`src/rtl/reorder_buffer_if.sv`:
```
// ============================================================================
// Module      : reorder_buffer_if
// Description : Dispatch, completion and retire bundle of the reorder buffer.
// Revision    : 1.0 - initial release
// ============================================================================
`default_nettype none

interface reorder_buffer_if #(
    parameter int PREG_W = 7,
    parameter int DATA_W = 32,
    parameter int IDX_W  = 4
);
    logic [1:0]                   i_alloc_valid;
    logic [1:0][IDX_W-1:0]        i_alloc_rob_num;
    logic [1:0][PREG_W-1:0]       i_alloc_dst;
    logic [1:0][PREG_W-1:0]       i_alloc_old_dst;
    logic [1:0]                   i_alloc_regwrite;
    logic [1:0]                   i_alloc_memwrite;

    logic [2:0]                   i_cmp_valid;
    logic [2:0][IDX_W-1:0]        i_cmp_rob_num;
    logic [2:0][DATA_W-1:0]       i_cmp_data;

    logic                         o_stall;
    logic [IDX_W:0]               o_count;
    logic [1:0]                   o_retire_valid;
    logic [1:0][PREG_W-1:0]       o_retire_dst;
    logic [1:0][PREG_W-1:0]       o_retire_old_dst;
    logic [1:0][DATA_W-1:0]       o_retire_data;
    logic [1:0]                   o_retire_regwrite;
    logic [1:0]                   o_retire_memwrite;
    logic                         o_seq_error;

    modport master (
        output i_alloc_valid, i_alloc_rob_num, i_alloc_dst, i_alloc_old_dst,
               i_alloc_regwrite, i_alloc_memwrite,
               i_cmp_valid, i_cmp_rob_num, i_cmp_data,
        input  o_stall, o_count, o_retire_valid, o_retire_dst, o_retire_old_dst,
               o_retire_data, o_retire_regwrite, o_retire_memwrite, o_seq_error
    );

    modport slave (
        input  i_alloc_valid, i_alloc_rob_num, i_alloc_dst, i_alloc_old_dst,
               i_alloc_regwrite, i_alloc_memwrite,
               i_cmp_valid, i_cmp_rob_num, i_cmp_data,
        output o_stall, o_count, o_retire_valid, o_retire_dst, o_retire_old_dst,
               o_retire_data, o_retire_regwrite, o_retire_memwrite, o_seq_error
    );
endinterface

`default_nettype wire

```
`src/rtl/reorder_buffer.sv`:
```
// ============================================================================
// Module      : reorder_buffer
// Description : In-order reorder buffer, two-wide allocate, three completion
//               ports, in-order retire. ROB_DUAL_RETIRE_EN enables 2-wide retire.
// Revision    : 1.0 - initial release
// ============================================================================
`default_nettype none

module reorder_buffer #(
    parameter int DEPTH  = 16,
    parameter int PREG_W = 7,
    parameter int DATA_W = 32
) (
    input  logic            i_clk,
    input  logic            i_rst,
    reorder_buffer_if.slave rob_if
);
    localparam int IDX_W = $clog2(DEPTH);
    localparam int CNT_W = IDX_W + 1;

    logic [DEPTH-1:0]       valid_q, valid_d, complete_q, complete_d;
    logic [PREG_W-1:0]      dst_q  [DEPTH];
    logic [PREG_W-1:0]      dst_d  [DEPTH];
    logic [PREG_W-1:0]      old_q  [DEPTH];
    logic [PREG_W-1:0]      old_d  [DEPTH];
    logic [DATA_W-1:0]      data_q [DEPTH];
    logic [DATA_W-1:0]      data_d [DEPTH];
    logic [DEPTH-1:0]       rw_q, rw_d, mw_q, mw_d;

    logic [IDX_W-1:0]       head_q, head_d, tail_q, tail_d;
    logic [CNT_W-1:0]       count_q, count_d;
    logic                   seq_err_q, seq_err_d;

    logic [1:0]             ret_valid_q, ret_valid_d;
    logic [1:0][PREG_W-1:0] ret_dst_q, ret_dst_d, ret_old_q, ret_old_d;
    logic [1:0][DATA_W-1:0] ret_data_q, ret_data_d;
    logic [1:0]             ret_rw_q, ret_rw_d, ret_mw_q, ret_mw_d;

    logic                   w_ret0, w_ret1;
    logic [1:0]             w_nret, w_nacc;
    logic [CNT_W-1:0]       w_free;
    logic [IDX_W-1:0]       w_idx;
`ifdef ROB_DUAL_RETIRE_EN
    logic [IDX_W-1:0]       w_head1;
    assign w_head1 = head_q + IDX_W'(1);
`endif

    always_comb begin
        valid_d    = valid_q;
        complete_d = complete_q;
        dst_d      = dst_q;
        old_d      = old_q;
        data_d     = data_q;
        rw_d       = rw_q;
        mw_d       = mw_q;
        seq_err_d  = seq_err_q;
        ret_valid_d = '0;
        ret_dst_d   = '0;
        ret_old_d   = '0;
        ret_data_d  = '0;
        ret_rw_d    = '0;
        ret_mw_d    = '0;
        w_free = CNT_W'(DEPTH) - count_q;
        w_nacc = '0;
        w_idx  = tail_q;

        // Retire decisions look only at pre-edge state
        w_ret0 = valid_q[head_q] & complete_q[head_q];
`ifdef ROB_DUAL_RETIRE_EN
        w_ret1 = w_ret0 & valid_q[w_head1] & complete_q[w_head1];
`else
        w_ret1 = 1'b0;
`endif

        for (int p = 0; p < 3; p++) begin
            if (rob_if.i_cmp_valid[p]) begin
                for (int r = 0; r < p; r++) begin
                    if (rob_if.i_cmp_valid[r] &&
                        rob_if.i_cmp_rob_num[r] == rob_if.i_cmp_rob_num[p])
                        seq_err_d = 1'b1;
                end
                if (valid_q[rob_if.i_cmp_rob_num[p]]) begin
                    complete_d[rob_if.i_cmp_rob_num[p]] = 1'b1;
                    data_d[rob_if.i_cmp_rob_num[p]]     = rob_if.i_cmp_data[p];
                end else begin
                    seq_err_d = 1'b1;
                end
            end
        end

        if (w_ret0) begin
            ret_valid_d[0] = 1'b1;
            ret_dst_d[0]   = dst_q[head_q];
            ret_old_d[0]   = old_q[head_q];
            ret_data_d[0]  = data_q[head_q];
            ret_rw_d[0]    = rw_q[head_q];
            ret_mw_d[0]    = mw_q[head_q];
            valid_d[head_q]    = 1'b0;
            complete_d[head_q] = 1'b0;
        end
`ifdef ROB_DUAL_RETIRE_EN
        if (w_ret1) begin
            ret_valid_d[1] = 1'b1;
            ret_dst_d[1]   = dst_q[w_head1];
            ret_old_d[1]   = old_q[w_head1];
            ret_data_d[1]  = data_q[w_head1];
            ret_rw_d[1]    = rw_q[w_head1];
            ret_mw_d[1]    = mw_q[w_head1];
            valid_d[w_head1]    = 1'b0;
            complete_d[w_head1] = 1'b0;
        end
`endif

        // Accepted slots pack densely from tail; excess beyond free space is dropped
        for (int s = 0; s < 2; s++) begin
            if (rob_if.i_alloc_valid[s]) begin
                if (CNT_W'(w_nacc) < w_free) begin
                    w_idx = tail_q + IDX_W'(w_nacc);
                    if (rob_if.i_alloc_rob_num[s] != w_idx)
                        seq_err_d = 1'b1;
                    valid_d[w_idx]    = 1'b1;
                    complete_d[w_idx] = 1'b0;
                    data_d[w_idx]     = '0;
                    dst_d[w_idx]      = rob_if.i_alloc_dst[s];
                    old_d[w_idx]      = rob_if.i_alloc_old_dst[s];
                    rw_d[w_idx]       = rob_if.i_alloc_regwrite[s];
                    mw_d[w_idx]       = rob_if.i_alloc_memwrite[s];
                    w_nacc = w_nacc + 2'd1;
                end else begin
                    seq_err_d = 1'b1;
                end
            end
        end

        w_nret  = {1'b0, w_ret0} + {1'b0, w_ret1};
        head_d  = head_q + IDX_W'(w_nret);
        tail_d  = tail_q + IDX_W'(w_nacc);
        count_d = count_q + CNT_W'(w_nacc) - CNT_W'(w_nret);
    end

    always_ff @(posedge i_clk or posedge i_rst) begin
        if (i_rst) begin
            valid_q     <= '0;
            complete_q  <= '0;
            head_q      <= '0;
            tail_q      <= '0;
            count_q     <= '0;
            seq_err_q   <= 1'b0;
            ret_valid_q <= '0;
            ret_dst_q   <= '0;
            ret_old_q   <= '0;
            ret_data_q  <= '0;
            ret_rw_q    <= '0;
            ret_mw_q    <= '0;
        end else begin
            valid_q     <= valid_d;
            complete_q  <= complete_d;
            head_q      <= head_d;
            tail_q      <= tail_d;
            count_q     <= count_d;
            seq_err_q   <= seq_err_d;
            ret_valid_q <= ret_valid_d;
            ret_dst_q   <= ret_dst_d;
            ret_old_q   <= ret_old_d;
            ret_data_q  <= ret_data_d;
            ret_rw_q    <= ret_rw_d;
            ret_mw_q    <= ret_mw_d;
        end
    end

    // Payload is qualified by valid_q, so it needs no reset
    always_ff @(posedge i_clk) begin
        dst_q  <= dst_d;
        old_q  <= old_d;
        data_q <= data_d;
        rw_q   <= rw_d;
        mw_q   <= mw_d;
    end

    assign rob_if.o_stall           = (count_q > CNT_W'(DEPTH - 2));
    assign rob_if.o_count           = count_q;
    assign rob_if.o_seq_error       = seq_err_q;
    assign rob_if.o_retire_valid    = ret_valid_q;
    assign rob_if.o_retire_dst      = ret_dst_q;
    assign rob_if.o_retire_old_dst  = ret_old_q;
    assign rob_if.o_retire_data     = ret_data_q;
    assign rob_if.o_retire_regwrite = ret_rw_q;
    assign rob_if.o_retire_memwrite = ret_mw_q;

endmodule

`default_nettype wire

```
`src/flat_wrapper.sv`:
```
// flat-port wrapper written by rule: the top's interface ports become plain ports
module reorder_buffer_flat 
#(
    parameter int DEPTH  = 16,
    parameter int PREG_W = 7,
    parameter int DATA_W = 32
)
  (i_clk, i_rst, rob_if_i_alloc_valid, rob_if_i_alloc_rob_num, rob_if_i_alloc_dst, rob_if_i_alloc_old_dst, rob_if_i_alloc_regwrite, rob_if_i_alloc_memwrite, rob_if_i_cmp_valid, rob_if_i_cmp_rob_num, rob_if_i_cmp_data, rob_if_o_stall, rob_if_o_count, rob_if_o_retire_valid, rob_if_o_retire_dst, rob_if_o_retire_old_dst, rob_if_o_retire_data, rob_if_o_retire_regwrite, rob_if_o_retire_memwrite, rob_if_o_seq_error);
  reorder_buffer_if #(.PREG_W(PREG_W), .DATA_W(DATA_W), .IDX_W(4)) rob_if_i ();
  input  logic i_clk;
  input  logic i_rst;
  input wire logic [$bits(rob_if_i.i_alloc_valid)-1:0] rob_if_i_alloc_valid;
  input wire logic [$bits(rob_if_i.i_alloc_rob_num)-1:0] rob_if_i_alloc_rob_num;
  input wire logic [$bits(rob_if_i.i_alloc_dst)-1:0] rob_if_i_alloc_dst;
  input wire logic [$bits(rob_if_i.i_alloc_old_dst)-1:0] rob_if_i_alloc_old_dst;
  input wire logic [$bits(rob_if_i.i_alloc_regwrite)-1:0] rob_if_i_alloc_regwrite;
  input wire logic [$bits(rob_if_i.i_alloc_memwrite)-1:0] rob_if_i_alloc_memwrite;
  input wire logic [$bits(rob_if_i.i_cmp_valid)-1:0] rob_if_i_cmp_valid;
  input wire logic [$bits(rob_if_i.i_cmp_rob_num)-1:0] rob_if_i_cmp_rob_num;
  input wire logic [$bits(rob_if_i.i_cmp_data)-1:0] rob_if_i_cmp_data;
  output wire logic [$bits(rob_if_i.o_stall)-1:0] rob_if_o_stall;
  output wire logic [$bits(rob_if_i.o_count)-1:0] rob_if_o_count;
  output wire logic [$bits(rob_if_i.o_retire_valid)-1:0] rob_if_o_retire_valid;
  output wire logic [$bits(rob_if_i.o_retire_dst)-1:0] rob_if_o_retire_dst;
  output wire logic [$bits(rob_if_i.o_retire_old_dst)-1:0] rob_if_o_retire_old_dst;
  output wire logic [$bits(rob_if_i.o_retire_data)-1:0] rob_if_o_retire_data;
  output wire logic [$bits(rob_if_i.o_retire_regwrite)-1:0] rob_if_o_retire_regwrite;
  output wire logic [$bits(rob_if_i.o_retire_memwrite)-1:0] rob_if_o_retire_memwrite;
  output wire logic [$bits(rob_if_i.o_seq_error)-1:0] rob_if_o_seq_error;
  assign rob_if_i.i_alloc_valid = rob_if_i_alloc_valid;
  assign rob_if_i.i_alloc_rob_num = rob_if_i_alloc_rob_num;
  assign rob_if_i.i_alloc_dst = rob_if_i_alloc_dst;
  assign rob_if_i.i_alloc_old_dst = rob_if_i_alloc_old_dst;
  assign rob_if_i.i_alloc_regwrite = rob_if_i_alloc_regwrite;
  assign rob_if_i.i_alloc_memwrite = rob_if_i_alloc_memwrite;
  assign rob_if_i.i_cmp_valid = rob_if_i_cmp_valid;
  assign rob_if_i.i_cmp_rob_num = rob_if_i_cmp_rob_num;
  assign rob_if_i.i_cmp_data = rob_if_i_cmp_data;
  assign rob_if_o_stall = rob_if_i.o_stall;
  assign rob_if_o_count = rob_if_i.o_count;
  assign rob_if_o_retire_valid = rob_if_i.o_retire_valid;
  assign rob_if_o_retire_dst = rob_if_i.o_retire_dst;
  assign rob_if_o_retire_old_dst = rob_if_i.o_retire_old_dst;
  assign rob_if_o_retire_data = rob_if_i.o_retire_data;
  assign rob_if_o_retire_regwrite = rob_if_i.o_retire_regwrite;
  assign rob_if_o_retire_memwrite = rob_if_i.o_retire_memwrite;
  assign rob_if_o_seq_error = rob_if_i.o_seq_error;
  reorder_buffer #(.DEPTH(DEPTH), .PREG_W(PREG_W), .DATA_W(DATA_W)) u_core (.i_clk(i_clk), .i_rst(i_rst), .rob_if(rob_if_i));
endmodule
```
`config.mk`:
```
export PLATFORM = ihp-sg13g2
export DESIGN_NAME = reorder_buffer_flat
export DESIGN_NICKNAME = d
export VERILOG_FILES = /design/src/rtl/reorder_buffer_if.sv /design/src/rtl/reorder_buffer.sv /design/src/flat_wrapper.sv
export SDC_FILE = /design/constraint.sdc
export NUM_CORES = 2
export LEC_CHECK = 0
export BUFFER_PORTS_ARGS = -buffer_cell sg13g2_buf_2
export CORE_MARGIN = 22
export CORE_UTILIZATION = 45
export DETAILED_ROUTE_END_ITERATION = 8
export PLACE_DENSITY = 0.7
export SLEW_MARGIN = 30
export SYNTH_ARGS = -nofsm -noshare
export SYNTH_HDL_FRONTEND = slang
export SYNTH_SLANG_ARGS = --single-unit
export TNS_END_PERCENT = 20
```
`constraint.sdc`:
```
create_clock -name i_clk -period 4.07 [get_ports i_clk]
set_input_delay 0.2035 -clock i_clk [delete_from_list [all_inputs] [get_ports i_clk]]
set_output_delay 0.2035 -clock i_clk [all_outputs]
set_load 0.01 [all_outputs]
```
==> run_results.csv <==
group,metric,value,unit
grt,grt_use_total,13.0,%
drt,drc,0,
power,power_density,337,nW/um^2
timing,period_minus_slack,2830,ps
min_path,hold_class,"input pin to flop",
setup_path,path_buf_inv,4,
placed_design,dp_cells,7169,
timing,tightest_slew,1120,ps
synth,syn-cell-area,103000,sq um
setup_path,arrival,3060,ps
clock_tree,cts_resized,0,
grt,grt-busiest-layer,"Metal2",
power,finalPower,38300,uW
placed_design,hpwlAfterDp,222000,um
power,max-vdd-ir-drop,0.00860,V
finish,instances_no_fill,7346,
clock_tree,ctsHoldBuffers,45,
drt,drtPass1Iterations,5,
finish,areaGrowthSynthToFinish,11.1,%
floorplanning,die_w,521,um
clock_tree,cts_tree,"built",
grt,gr-usage-metal2,30.8,%
setup_path,max_stage_delay,490,ps
drt,wl_metal4,26000,um
setup_path,worstPathRequired,4300,ps
run_status,status,"finished with violations",
floorplanning,ios,260,
synth,synth-seq-cells,863,
power,p_sw_share,27.3,%
synth,syn_area_per_cell,16.9,sq um
grt,grt_pass1_wl,407000,um
grt,grt_max_degree,17,
timing,rsz0062_at_grt,"false",
grt,grt_use_metal3,20.5,%
clock_tree,htree_levels,4,
setup_path,crit_fanout,8,
setup_path,start_kind,"flop",
power,power_frac_clock,18.9,%
timing,slew_viol_final,0,
power,intPower,27900,uW
placed_design,numPortBuffers,210,
grt,grt_pass1_vias,49400,
grt,antenna_found_initial,3,
timing,skew,22.5,ps
synth,synth.distinct_cells,40,
finish,utilization,50.1,%
timing,setup_viol,0,
floorplanning,die_h,521,um
power,p_sw,10500,uW
floorplanning,nWellTaps,0,
drt,wl_metal3,124000,um
run_status,violations,"fanout limit",
clock_tree,postCtsSetupBuffers,0,
run,drv_cap,0,
power,combPwrFrac,32.9,%
setup_path,crit_path_cell_trace,"buf_1 > nor2b_1 > a22oi_1 > nand2_1 > buf_1 > nor4_2 > or2_1 > buf_1 > buf_1 > a21oi_1",
synth,postSynthCellCount,6073,
finish,fin_nets,7496,
setup_path,critPathMostFrequentCell,"buf_1",
timing,fin_tns_setup,0,ps
finish,drive_above_1_share,5.84,%
timing,worst_slack,1240,ps
drt,ant_nets,0,
drt,wl_per_cell,38.6,um
drt,via_per_inst,7.04,
synth,yosysSeqAreaShare,41.2,%
clock_tree,clkSlewWorstSetupHoldPaths,30,ps
timing,drv_fanout,2,
drt,num_vias,51700,
synth,ys_warn_count,1,
drt,wl,283000,um
timing,hold_viol,0,
setup_path,crit_family,"buffers and inverters",
clock_tree,clock_latency,380,ps
setup_path,critPathKind,"flop to flop",
drt,wl_metal2,132000,um
floorplanning,num_rows,126,
drt,drt-initial-drc-count,4519,
clock_tree,clk_path_buf_depth,3,
synth,synth_flop_cell,"dfrbpq_1",
power,leakage,7.73,uW
clock_tree,root_buffer,"buf_16",
floorplanning,fp.coreArea,227000,sq um
power,p_seq_share,48.2,%
setup_path,critPathCaptureType,"flop",
setup_path,cp_slowest_cell,"buf_1",
timing,period_share,69.5,%
placed_design,routabilityCongestion,0.543,
placed_design,preCtsSetupSlack,1310,ps
grt,grt_overflow_total,0,
floorplanning,dieArea,272000,sq um
clock_tree,cts_made_buffers,125,
floorplanning,initial_utilization,45.1,%
clock_tree,clkSinkCount,863,
timing,relSlewSlack,55.5,%
timing,fmax,354,MHz
grt,metal4_usage,1.58,%
finish,fillerInstances,12800,
setup_path,r2r_slack,1240,ps
-- worst register-to-register path: cells and delay by family, from the launching register on --
kind | cells | stage delay [ps]
AOI/OAI and AO/OA | 2 | 220
and+or+nand+nor | 4 | 1040
buffers and inverters | 4 | 1220
DFF | 1 | 220
-- path summary, 6_finish.rpt --
check | from | endpoint | cells past startpoint
min | rob_if_i_cmp_data[94] | u_core.data_q[446] | 3
max reg2reg | u_core.rob_if.o_count[0] | u_core.data_q[126] | 10
min reg2reg | u_core.dst_q[12] | u_core.dst_q[12] | 2
max | u_core.rob_if.o_count[0] | u_core.data_q[126] | 10
max in group asynchronous | i_rst | u_core.rob_if.o_retire_dst[5] | 6
min in group asynchronous | i_rst | u_core.rob_if.o_retire_data[9] | 2
-- placed cells by master, fill, tap and decap left out, types with 14 or more instances in the layout --
cell type      netlist  final
buf_1              442    976
mux4_1             263    263
nor3_1              38     38
nor2_2              31     31
buf_2              256    232
tiehi                1    768
a21o_1              38     38
and2_1             136    136
nor2b_1             19     19
a221oi_1            82     82
dfrbpq_1           863    863
o21ai_1            615    615
xnor2_1             21     21
mux2_1             422    422
or3_1               48     48
nor4_1              17     17
and3_1              55     55
nand3_1            146    146
tielo                1     49
buf_16              21    129
nor2_1             136    136
nand4_1             14     14
inv_1              309    310
a22oi_1            296    296
or2_1               16     16
nand2_1            617    617
dlygate4sd3_1        0     45
a21oi_1            898    898
-- per-layer routing --
metal / vias to the layer above / share of wire [%]
Metal5: - / 0.37
Metal4: 107 / 9.2
Metal3: 3019 / 44
Metal2: 24600 / 47
Metal1: 24100 / -
-- stage by stage --
step / instance area [sq um] / hold slack (ps)
6_report: 114000 / 91.1
2_1_floorplan: 108000 / 276
3_3_place_gp: 107000 / 288
4_1_cts: 114000 / 2.16
3_5_place_dp: 107000 / 290
5_1_grt: 114000 / 4.45
-- synth_stat cells, drive strengths merged (25+ instances only) --
library cell / n / share of area, %
a21o: 40 / 0.50
a221oi: 82 / 1.2
mux2: 422 / 7.5
dfrbpq: 863 / 41
nand3: 146 / 1.3
nor2: 167 / 1.3
nor4: 25 / 0.35
a22oi: 296 / 3.1
and3: 55 / 0.68
or3: 48 / 0.59
nand2: 619 / 4.4
buf: 929 / 10
and2: 136 / 1.2
a21oi: 911 / 8.1
nor3: 44 / 0.43
inv: 310 / 1.6
mux4: 263 / 9.8
o21ai: 615 / 5.4
-- registers in the layout, indices dropped and copies added (netlist names), 5 cells and up --
| register | cells |
|---|---|
| u_core.valid_q | 16 |
| u_core.rob_if.o_count | 5 |
| u_core.mw_q | 16 |
| u_core.old_q | 112 |
| u_core.rob_if.o_retire_old_dst | 7 |
| u_core.rob_if.o_retire_data | 32 |
| u_core.rw_q | 16 |
| u_core.rob_if.o_retire_dst | 7 |
| u_core.complete_q | 16 |
| u_core.dst_q | 112 |
| u_core.data_q | 512 |
-- logic make-up after synthesis --
group	synth area share [%]
mux	17.2
other cells	0.0142
simple gates	10.9
xor+xnor	0.481
compound gates	18.4
buf+inv	11.8
flops	41.2
-- power groups by stage --
stage | clock (uW) | sequential, uW | combinational, uW
3_5_place_dp | 0 | 18500 | 12300
2_1_floorplan | 0 | 17800 | 10200
5_1_grt | 7520 | 18700 | 13500
4_1_cts | 7210 | 18400 | 12400
3_3_place_gp | 0 | 18500 | 12000
6_report | 7250 | 18500 | 12600
-- layout make-up --
type | count | area, sq um | area share, %
Multi-Input combinational cell | 3969 | 48200 | 42.3
Clock buffer | 129 | 5850 | 5.14
Timing Repair Buffer | 1255 | 9950 | 8.74
Inverter | 310 | 1690 | 1.48
Antenna cell | 2 | 10.9 | 0.00956
Sequential cell | 863 | 42300 | 37.1
Tie cell | 817 | 5930 | 5.21
Clock inverter | 1 | 5.44 | 0.00478
(Power assumes the default switching activity.)
